**src/rtl/pseudo_spi_sram_loader_if.sv**
```systemverilog
// Bus bundle between the pseudo-SPI loader and its environment: transfer
// control (BGN/ADDR_BGN/DATA_LEN), the raw serial pins, and the SRAM write port
// with its RDY/ERR status.
//   master : drives control and serial pins, observes SRAM port and status
//   slave  : the loader itself
interface pseudo_spi_sram_loader_if #(
  parameter int unsigned MEMORY_DATA_WIDTH = 8,
  parameter int unsigned MEMORY_ADDR_WIDTH = 9,
  parameter int unsigned RESERVED_DATA_LEN = 8
) ();
  logic                         BGN;
  logic [MEMORY_ADDR_WIDTH-1:0] ADDR_BGN;
  logic [RESERVED_DATA_LEN-1:0] DATA_LEN;
  logic                         SCLK1;
  logic                         SCLK2;
  logic                         SEL;
  logic                         SPI_SI;
  logic                         CEN;
  logic                         D_WE;
  logic [MEMORY_ADDR_WIDTH-1:0] A;
  logic [MEMORY_DATA_WIDTH-1:0] PO;
  logic                         RDY;
  logic                         ERR;

  modport master (
    output BGN, ADDR_BGN, DATA_LEN, SCLK1, SCLK2, SEL, SPI_SI,
    input  CEN, D_WE, A, PO, RDY, ERR
  );

  modport slave (
    input  BGN, ADDR_BGN, DATA_LEN, SCLK1, SCLK2, SEL, SPI_SI,
    output CEN, D_WE, A, PO, RDY, ERR
  );
endinterface

```
**src/rtl/pseudo_spi_sram_loader.sv**
```systemverilog
// Receive side of the pseudo-SPI link. Oversamples SCLK1/SCLK2/SEL/SPI_SI on
// CLK, assembles LSB-first bytes on SCLK1 rising edges inside a SEL frame and
// writes each completed byte to consecutive SRAM addresses starting at ADDR_BGN
// until DATA_LEN bytes are stored.
// Ports:
//   CLK    system clock
//   rst_n  synchronous active-low reset
//   bus    slave modport: BGN, ADDR_BGN, DATA_LEN, SCLK1, SCLK2, SEL, SPI_SI in;
//          CEN, D_WE, A, PO, RDY, ERR out (all registered)
module pseudo_spi_sram_loader #(
  parameter int unsigned MEMORY_DATA_WIDTH = 8,
  parameter int unsigned MEMORY_ADDR_WIDTH = 9,
  parameter int unsigned RESERVED_DATA_LEN = 8,
  parameter int unsigned SYNC_STAGES       = 2
) (
  input  logic                     CLK,
  input  logic                     rst_n,
  pseudo_spi_sram_loader_if.slave  bus
);

  localparam int unsigned DW = MEMORY_DATA_WIDTH;
  localparam int unsigned AW = MEMORY_ADDR_WIDTH;
  localparam int unsigned LW = RESERVED_DATA_LEN;
  localparam int unsigned CW = $clog2(DW + 1);

  typedef enum logic [2:0] {
    ST_IDLE,
    ST_SHIFT,
    ST_WRITE,
    ST_NEXT,
    ST_DONE
  } state_t;

  // Synchroniser chain, one 4-bit slice per stage: {SPI_SI, SEL, SCLK2, SCLK1}
  logic [SYNC_STAGES-1:0][3:0] sync_q;
  logic                        s_sclk1, s_sclk2, s_sel, s_si;
  logic                        sclk1_prev_q, sel_prev_q;

  state_t          state_q, state_d;
  logic [AW-1:0]   addr_q, addr_d;
  logic [LW-1:0]   rem_q, rem_d;
  logic [CW-1:0]   bitcnt_q, bitcnt_d;
  logic [DW-1:0]   sreg_q, sreg_d;
  logic            pend_q, pend_d;
  logic            err_q, err_d;

  logic            cen_q, we_q, rdy_q;
  logic [AW-1:0]   a_q;
  logic [DW-1:0]   po_q;

  logic            rise1, sel_fall, valid_rise, overlap, wr_d;

  assign s_sclk1 = sync_q[SYNC_STAGES-1][0];
  assign s_sclk2 = sync_q[SYNC_STAGES-1][1];
  assign s_sel   = sync_q[SYNC_STAGES-1][2];
  assign s_si    = sync_q[SYNC_STAGES-1][3];

  assign rise1      = s_sclk1 & ~sclk1_prev_q;
  assign sel_fall   = sel_prev_q & ~s_sel;
  // An SCLK1 edge only counts inside a frame and with the phase clocks apart
  assign valid_rise = rise1 & s_sel & ~s_sclk2;
  assign overlap    = s_sclk1 & s_sclk2;

  // State, datapath and registered outputs
  always_ff @(posedge CLK) begin
    if (!rst_n) begin
      sync_q       <= '0;
      sclk1_prev_q <= 1'b0;
      sel_prev_q   <= 1'b0;
      state_q      <= ST_IDLE;
      addr_q       <= '0;
      rem_q        <= '0;
      bitcnt_q     <= '0;
      sreg_q       <= '0;
      pend_q       <= 1'b0;
      err_q        <= 1'b0;
      cen_q        <= 1'b1;
      we_q         <= 1'b0;
      a_q          <= '0;
      po_q         <= '0;
      rdy_q        <= 1'b0;
    end else begin
      sync_q       <= {sync_q[SYNC_STAGES-2:0], {bus.SPI_SI, bus.SEL, bus.SCLK2, bus.SCLK1}};
      sclk1_prev_q <= s_sclk1;
      sel_prev_q   <= s_sel;
      state_q      <= state_d;
      addr_q       <= addr_d;
      rem_q        <= rem_d;
      bitcnt_q     <= bitcnt_d;
      sreg_q       <= sreg_d;
      pend_q       <= pend_d;
      err_q        <= err_d;
      // Outputs follow the state being entered so they line up with it
      cen_q        <= ~wr_d;
      we_q         <= wr_d;
      rdy_q        <= (state_d == ST_DONE);
      if (wr_d) begin
        a_q  <= addr_q;
        po_q <= sreg_d;
      end
    end
  end

  // Next-state and datapath updates
  always_comb begin
    state_d  = state_q;
    addr_d   = addr_q;
    rem_d    = rem_q;
    bitcnt_d = bitcnt_q;
    sreg_d   = sreg_q;
    pend_d   = pend_q;
    err_d    = err_q;

    case (state_q)
      ST_IDLE: begin
        pend_d = 1'b0;
        if (bus.BGN) begin
          addr_d   = bus.ADDR_BGN;
          rem_d    = bus.DATA_LEN;
          err_d    = 1'b0;
          bitcnt_d = '0;
          state_d  = (bus.DATA_LEN == '0) ? ST_DONE : ST_SHIFT;
        end
      end

      ST_SHIFT: begin
        pend_d = 1'b0;
        if (!bus.BGN) begin
          bitcnt_d = '0;
          state_d  = ST_IDLE;
        end else begin
          if (overlap) err_d = 1'b1;
          // Frame closed mid-byte: discard the partial byte
          if (sel_fall && (bitcnt_q != '0)) begin
            bitcnt_d = '0;
            err_d    = 1'b1;
          end else if (valid_rise || pend_q) begin
            sreg_d = {s_si, sreg_q[DW-1:1]};
            if (bitcnt_q == CW'(DW - 1)) begin
              bitcnt_d = '0;
              state_d  = ST_WRITE;
            end else begin
              bitcnt_d = bitcnt_q + CW'(1);
            end
          end
        end
      end

      ST_WRITE: begin
        if (valid_rise) pend_d = 1'b1;
        state_d = bus.BGN ? ST_NEXT : ST_IDLE;
      end

      ST_NEXT: begin
        if (valid_rise) pend_d = 1'b1;
        addr_d = addr_q + AW'(1);
        rem_d  = rem_q - LW'(1);
        if (!bus.BGN)                state_d = ST_IDLE;
        else if (rem_q == LW'(1))    state_d = ST_DONE;
        else                         state_d = ST_SHIFT;
      end

      ST_DONE: begin
        if (!bus.BGN) state_d = ST_IDLE;
      end

      default: state_d = ST_IDLE;
    endcase
  end

  assign wr_d = (state_d == ST_WRITE);

  assign bus.CEN  = cen_q;
  assign bus.D_WE = we_q;
  assign bus.A    = a_q;
  assign bus.PO   = po_q;
  assign bus.RDY  = rdy_q;
  assign bus.ERR  = err_q;

endmodule
```
**src/flat_wrapper.sv**
```systemverilog
// flat-port wrapper written by rule: the top's interface ports become plain ports
module pseudo_spi_sram_loader_flat 
#(
  parameter int unsigned MEMORY_DATA_WIDTH = 8,
  parameter int unsigned MEMORY_ADDR_WIDTH = 9,
  parameter int unsigned RESERVED_DATA_LEN = 8,
  parameter int unsigned SYNC_STAGES       = 2
)
  (CLK, rst_n, bus_BGN, bus_ADDR_BGN, bus_DATA_LEN, bus_SCLK1, bus_SCLK2, bus_SEL, bus_SPI_SI, bus_CEN, bus_D_WE, bus_A, bus_PO, bus_RDY, bus_ERR);
  pseudo_spi_sram_loader_if #(.MEMORY_DATA_WIDTH(MEMORY_DATA_WIDTH), .MEMORY_ADDR_WIDTH(MEMORY_ADDR_WIDTH), .RESERVED_DATA_LEN(RESERVED_DATA_LEN)) bus_i ();
  input  logic CLK;
  input  logic rst_n;
  input wire logic [$bits(bus_i.BGN)-1:0] bus_BGN;
  input wire logic [$bits(bus_i.ADDR_BGN)-1:0] bus_ADDR_BGN;
  input wire logic [$bits(bus_i.DATA_LEN)-1:0] bus_DATA_LEN;
  input wire logic [$bits(bus_i.SCLK1)-1:0] bus_SCLK1;
  input wire logic [$bits(bus_i.SCLK2)-1:0] bus_SCLK2;
  input wire logic [$bits(bus_i.SEL)-1:0] bus_SEL;
  input wire logic [$bits(bus_i.SPI_SI)-1:0] bus_SPI_SI;
  output wire logic [$bits(bus_i.CEN)-1:0] bus_CEN;
  output wire logic [$bits(bus_i.D_WE)-1:0] bus_D_WE;
  output wire logic [$bits(bus_i.A)-1:0] bus_A;
  output wire logic [$bits(bus_i.PO)-1:0] bus_PO;
  output wire logic [$bits(bus_i.RDY)-1:0] bus_RDY;
  output wire logic [$bits(bus_i.ERR)-1:0] bus_ERR;
  assign bus_i.BGN = bus_BGN;
  assign bus_i.ADDR_BGN = bus_ADDR_BGN;
  assign bus_i.DATA_LEN = bus_DATA_LEN;
  assign bus_i.SCLK1 = bus_SCLK1;
  assign bus_i.SCLK2 = bus_SCLK2;
  assign bus_i.SEL = bus_SEL;
  assign bus_i.SPI_SI = bus_SPI_SI;
  assign bus_CEN = bus_i.CEN;
  assign bus_D_WE = bus_i.D_WE;
  assign bus_A = bus_i.A;
  assign bus_PO = bus_i.PO;
  assign bus_RDY = bus_i.RDY;
  assign bus_ERR = bus_i.ERR;
  pseudo_spi_sram_loader #(.MEMORY_DATA_WIDTH(MEMORY_DATA_WIDTH), .MEMORY_ADDR_WIDTH(MEMORY_ADDR_WIDTH), .RESERVED_DATA_LEN(RESERVED_DATA_LEN), .SYNC_STAGES(SYNC_STAGES)) u_core (.CLK(CLK), .rst_n(rst_n), .bus(bus_i));
endmodule
```
**config.mk**
```make
export PLATFORM = ihp-sg13g2
export DESIGN_NAME = pseudo_spi_sram_loader_flat
export DESIGN_NICKNAME = d
export VERILOG_FILES = /design/src/rtl/pseudo_spi_sram_loader_if.sv /design/src/rtl/pseudo_spi_sram_loader.sv /design/src/flat_wrapper.sv
export SDC_FILE = /design/constraint.sdc
export NUM_CORES = 1
export LEC_CHECK = 0
export ABC_AREA = 0
export BUFFER_PORTS_ARGS = -buffer_cell sg13g2_buf_4
export CORE_UTILIZATION = 23
export CTS_CLUSTER_DIAMETER = 30
export CTS_CLUSTER_SIZE = 8
export DETAILED_ROUTE_END_ITERATION = 10
export PLACE_DENSITY = 0.39
export SLEW_MARGIN = 0
export SYNTH_ARGS = -nofsm -noshare
export SYNTH_HDL_FRONTEND = slang
export SYNTH_SLANG_ARGS = --single-unit
```
**constraint.sdc**
```tcl
create_clock -name CLK -period 2.1 [get_ports CLK]
set_input_delay 0 -clock CLK [delete_from_list [all_inputs] [get_ports CLK]]
set_output_delay 0 -clock CLK [all_outputs]
set_load 0.02 [all_outputs]
```
Word level (Yosys, flattened, before mapping). Index checks and enable logic that the tools add are counted. W data, S select, Z words.

Mux-type cells: 32. Add/subtract/negate cells: 3. Equality and inequality tests: 13. Reduce and logical (&&, ||, !) cells: 14. Bitwise logic cells: 9.

Operators with widths (count): $mux W8 (5); $mux W3 (9); $mux W4 (5); $pmux W9 S2 (1); $pmux W8 S2 (1); $pmux W3 S5 (1); $add A9 B1 Y9 const B (1); $eq A3 B2 Y1 const B (3); $mux W9 (1); $eq A8 B1 Y1 const B (1); $logic_not A8 Y1 (1); $pmux W4 S2 (1); $sub A8 B1 Y8 const B (1); $eq A3 B3 Y1 const B (2); $reduce_bool A2 Y1 (3); $and A1 B1 Y1 (5); $mux W1 (5); $add A4 B1 Y4 const B (1); $eq A4 B3 Y1 const B (1); $ne A2 B2 Y1 const B (2); $ne A4 B2 Y1 const B (1); $not A1 Y1 (4); $pmux W1 S2 (2); $reduce_and A2 Y1 (2); other kinds (11) (12).

Output and inout bits: 21. Bits of input ports: 24. Word-level logic and storage cells: 87. Register bits after elaboration: 64.

Logic depth before layout (Yosys ltp).
Depth in word-level cells: 11. Mapped depth: 7. Depth with buffers taken out: 6.

Least setup slack after synthesis. No wires, ideal clock.

Path type: register to register. From: register, netlist name u_core.bus.RDY. To: register u_core.a_q[2], in the netlist u_core.bus.A[2]. Arrival: 1.201 ns. Cell stages (with the launch flop): 7. Buffers on the path: 2. Data required time: 1.978 ns. Setup slack: 0.777 ns. Setup time: 0.122 ns. Period minus slack after synthesis: 1.323 ns. Path through: dfrbpq_1 -> or4_1 -> buf_2 -> nor4_2 -> nand2b_2 -> buf_8 -> o21ai_1.

RTL lines: end signal, assigned (line pseudo_spi_sram_loader.sv:98) `a_q <= addr_q;`; end, declared (line pseudo_spi_sram_loader.sv:48) `logic [AW-1:0] a_q;`.

Worst setup path after layout.
From: register u_core.bitcnt_q[0]. To: register u_core.po_q[2], in the netlist u_core.bus.PO[2].

Word-level cells in the longest chain between the ends: 7. Elaborated cells between the ends (all ways): 12. Classes of those cells: eq/ne (2); mux (8); reduce/logical (2).

Ends and longest elaborated chain: start, declared (line pseudo_spi_sram_loader.sv:42) `logic [CW-1:0] bitcnt_q, bitcnt_d;`; start signal, assigned (line pseudo_spi_sram_loader.sv:89) `bitcnt_q <= bitcnt_d;`; $eq A4 B3 Y1 (line pseudo_spi_sram_loader.sv:139) `if (bitcnt_q == CW'(DW - 1)) begin`; $mux W3 (line pseudo_spi_sram_loader.sv:139); $mux W3 (line pseudo_spi_sram_loader.sv:137) `end else if (valid_rise || pend_q) begin`; $mux W3 (line pseudo_spi_sram_loader.sv:134) `if (sel_fall && (bitcnt_q != '0)) begin`; $mux W3 (line pseudo_spi_sram_loader.sv:128) `if (!bus.BGN) begin`; $pmux W3 S5 (line pseudo_spi_sram_loader.sv:114) `case (state_q)`; $eq A3 B2 Y1 (line pseudo_spi_sram_loader.sv:171) `assign wr_d = (state_d == ST_WRITE);`; end signal, assigned (line pseudo_spi_sram_loader.sv:99) `po_q <= sreg_d;`; end, declared (line pseudo_spi_sram_loader.sv:49) `logic [DW-1:0] po_q;`.

Several ways; a longest one is shown, not always the timed one. A chain may end at the register's enable or synchronous reset.

==> flow_summary.yaml <==
grt:
  gr-usage-metal3: 0.07611
  use_metal4: 0
  gr-total-overflow: 0
  grt_pass1_wl_um: 16630
  grt_usage: 0.04358
  grt_pass1_vias: 2568
  grt_max_degree: 17
  top_usage_layer: "Metal2"
  grt.metal2_usage: 0.1004
  antenna_found_initial: 0
finish:
  areaGrowthSynthToFinish_pct: 41.40
  regArea_um2: 3037
  final_nets: 489
  multi_input_area_um2: 1980
  n_fill_cell: 1453
  final_layout_size_suffix_gt1_frac: 0.1419
  fin_util: 0.3367
  diodes: 0
  instances_no_fill: 465
sta:
  rsz0062_at_grt: "false"
  drv_fanout: 1
  max_freq_ghz: 0.6274
  period_minus_slack_ns: 1.594
  slew_violations: 0
  layout_setup_ws_ns: 0.5060
  max_slew_margin: 0.8706
  timing.final.crit_share: 0.7590
  fin_skew_ns: 0.01027
  worst_pin_slew_ns: 0.3245
  final-setup-viol-count: 0
  hold_viol: 0
  final.setup.tns_ns: 0
yosys:
  synthFlopType: "dfrbpq_1"
  synth_mux_area_frac: 0.003407
  synth_compound_area_frac: 0.1362
  syn_area_per_cell_um2: 16.80
  synthCells: 317
  ys_warn_count: 1
  synth_cell_type_count: 31
  synth_comb_area_leader: "simple AND/OR/NAND/NOR gates"
  ys_seq_area_frac: 0.5704
  yosys.area_share.simple: 0.2320
  ys_ff_latch: 62
  syn_area_um2: 5325
  synth_xor_area_frac: 0
hold_path:
  hold_depth: 3
  worst_hold_path_type: "in -> reg"
  worstHoldStart: "bus_SPI_SI"
  hold_end: "u_core.sync_q[3]"
cts:
  clock_sinks: 62
  h-tree-depth: 4
  cts_hold_buf: 23
  cts_tree: "done"
  cts-root-buf: "buf_8"
  cts_buffer_depth: 2
  post_cts_resize_count: 0
  clock_latency_ns: 0.30
  cts_setup_buffers: 0
  cts_buffers: 17
  clk_pin_slew_ns: 0.03
pwr:
  leakagePower_uw: 0.9741
  vdd_drop_max_v: 0.009645
  power_density_nw_per_um2: 447.9
routing:
  final_antenna_net_count: 0
  dr_total_vias: 2425
  drc: 0
  wl_per_cell_um: 22.51
  viasPerCell: 5.215
  drt_wl_total_um: 10470
  drt-pass1-iter-count: 4
  drt_iter0_drc: 76
worst_setup_path:
  cp_num_buf_inv: 2
  crit_fanout: 8
  end_kind: "register"
  r2r_slack_ns: 0.51
  cp.arrival_ns: 1.76
  r2r-start: "u_core.bitcnt_q[0]"
  start_kind: "register"
  cpPeakStageDelay_ns: 0.30
  r2r_cells: 7
  path_class: "reg -> reg"
  crit_chain: "nor4_1 > o21ai_1 > nor4_2 > buf_1 > buf_1 > nand3_1 > o21ai_1"
  r2r_end: "u_core.bus.PO[2]"
  worst_path_dominant_cell_family: "simple AND/OR/NAND/NOR gates"
  critPathSlowestCell: "nor4_1"
  required_ns: 2.26
floorplanning:
  rows: 39
  dieWidth_um: 187.2
  core-area_um2: 22360
  die-area_um2: 35030
  initial_core_util: 0.2382
  die_y_um: 187.2
  num_io_pins: 45
  tapCellCount: 0
job:
  maxCapViolations: 0
placed_design:
  post-place-ws_ns: 0.4953
  place.port_buffers: 44
  dp.cells: 423
  hpwl_um: 8007
  gp_routability_congestion: 0.4826
outcome:
  violations: "fanout limit"
  status: "complete, but fails checks"
[cell usage in the layout, fill, tap and decap left out]
master / count
inv_2: 1
mux2_1: 1
o21ai_1: 35
and2_1: 16
nor4_1: 5
nor2_1: 16
nand3b_1: 7
buf_8: 1
nor3_2: 1
dfrbpq_1: 62
a21oi_1: 27
a21o_1: 2
buf_4: 44
nand2_1: 13
buf_16: 16
a22oi_1: 6
a221oi_1: 5
dlygate4sd3_1: 23
or4_1: 1
nand3_1: 22
nor4_2: 1
or3_1: 1
nand2b_1: 10
buf_1: 17
or2_1: 4
nand4_1: 3
and3_1: 4
inv_1: 31
nor2b_1: 9
nor3_1: 17
nand2b_2: 1
tiehi: 62
nand2_2: 1
[routing by layer]
| layer | up-vias | share of wire | wire length [µm] |
|---|---|---|---|
| Metal1 | 1371 | - | - |
| Metal4 | 0 | 0.0027 | 28 |
| Metal5 | - | 0 | 0 |
| Metal3 | 4 | 0.49 | 5076 |
| Metal2 | 1050 | 0.51 | 5360 |
[flip-flops by register name, indices dropped and copies added (netlist names), 2 cells and up]
| name | count |
|---|---|
| u_core.bus.A | 9 |
| u_core.rem_q | 8 |
| u_core.bus.PO | 8 |
| u_core.sync_q | 4 |
| u_core.sreg_q | 7 |
| u_core.addr_q | 9 |
| u_core.state_q | 2 |
| u_core.bitcnt_q | 4 |
[report_power, final]
group | total (µW) | internal [µW] | switching, µW
Combinational | 150 | 74.4 | 75.8
Sequential | 1650 | 1630 | 16.5
Clock | 1570 | 1140 | 431
[final cells by class]
type                    instances  share of cell area
clock inverters                 2            0.001446
multi-input cells             208              0.2629
inverters                      30             0.02193
tie cells                      62             0.05976
clock buffers                  17             0.09952
flip-flops and latches         62              0.4034
repair buffers                 84              0.1511
[worst min-delay path, cell delays in order]
cell and delay, ns:
dlygate4sd3_1 0.36, buf_4 0.07, and2_1 0.06
[how the worst max path moves through the flow]
stage / startpoint / to / cells past startpoint
final: u_core.bitcnt_q[0] / u_core.bus.PO[2] / 7
after global routing: u_core.bitcnt_q[0] / u_core.bus.PO[2] / 7
after CTS: u_core.bitcnt_q[0] / u_core.bus.PO[2] / 7
after detailed placement: u_core.bitcnt_q[0] / u_core.bus.PO[2] / 7
after global placement: u_core.state_q[0] / u_core.bus.PO[0] / 7
after floorplan: u_core.bus.RDY / u_core.bus.A[2] / 6
[synthesized netlist by cell type (7+ instances only)]
| cell | n | area (µm²) |
|---|---|---|
| nand2b_1 | 10 | 90.72 |
| and2_1 | 16 | 145.2 |
| dfrbpq_1 | 62 | 3037 |
| a21oi_1 | 27 | 244.9 |
| o21ai_1 | 35 | 317.5 |
| nor3_1 | 17 | 154.2 |
| nand2_1 | 13 | 94.35 |
| buf_1 | 13 | 94.35 |
| nor2b_1 | 9 | 81.65 |
| nand3b_1 | 7 | 88.91 |
| nor2_1 | 16 | 116.1 |
| nand3_1 | 22 | 199.6 |
| inv_1 | 29 | 157.9 |
[cell families (layout without fill, tap and decap cells)]
group                  Yosys count  in the layout
buffers and inverters           46            133
other                            1             62
AND/OR/NAND/NOR                132            132
multiplexers                     1              1
AO/OA/AOI/OAI                   75             75
flip-flops                      62             62
[through the flow]
stage	total power [µW]	hold WS, ns	area (µm²)
global route	3490	0.2322	7530
detailed placement	1787	0.1552	6394
floorplan	1735	0.08171	5768
finish	3373	0.2386	7530
CTS	3411	0.2208	7530
global placement	1789	0.1545	6394
(Power assumes the default switching activity.)
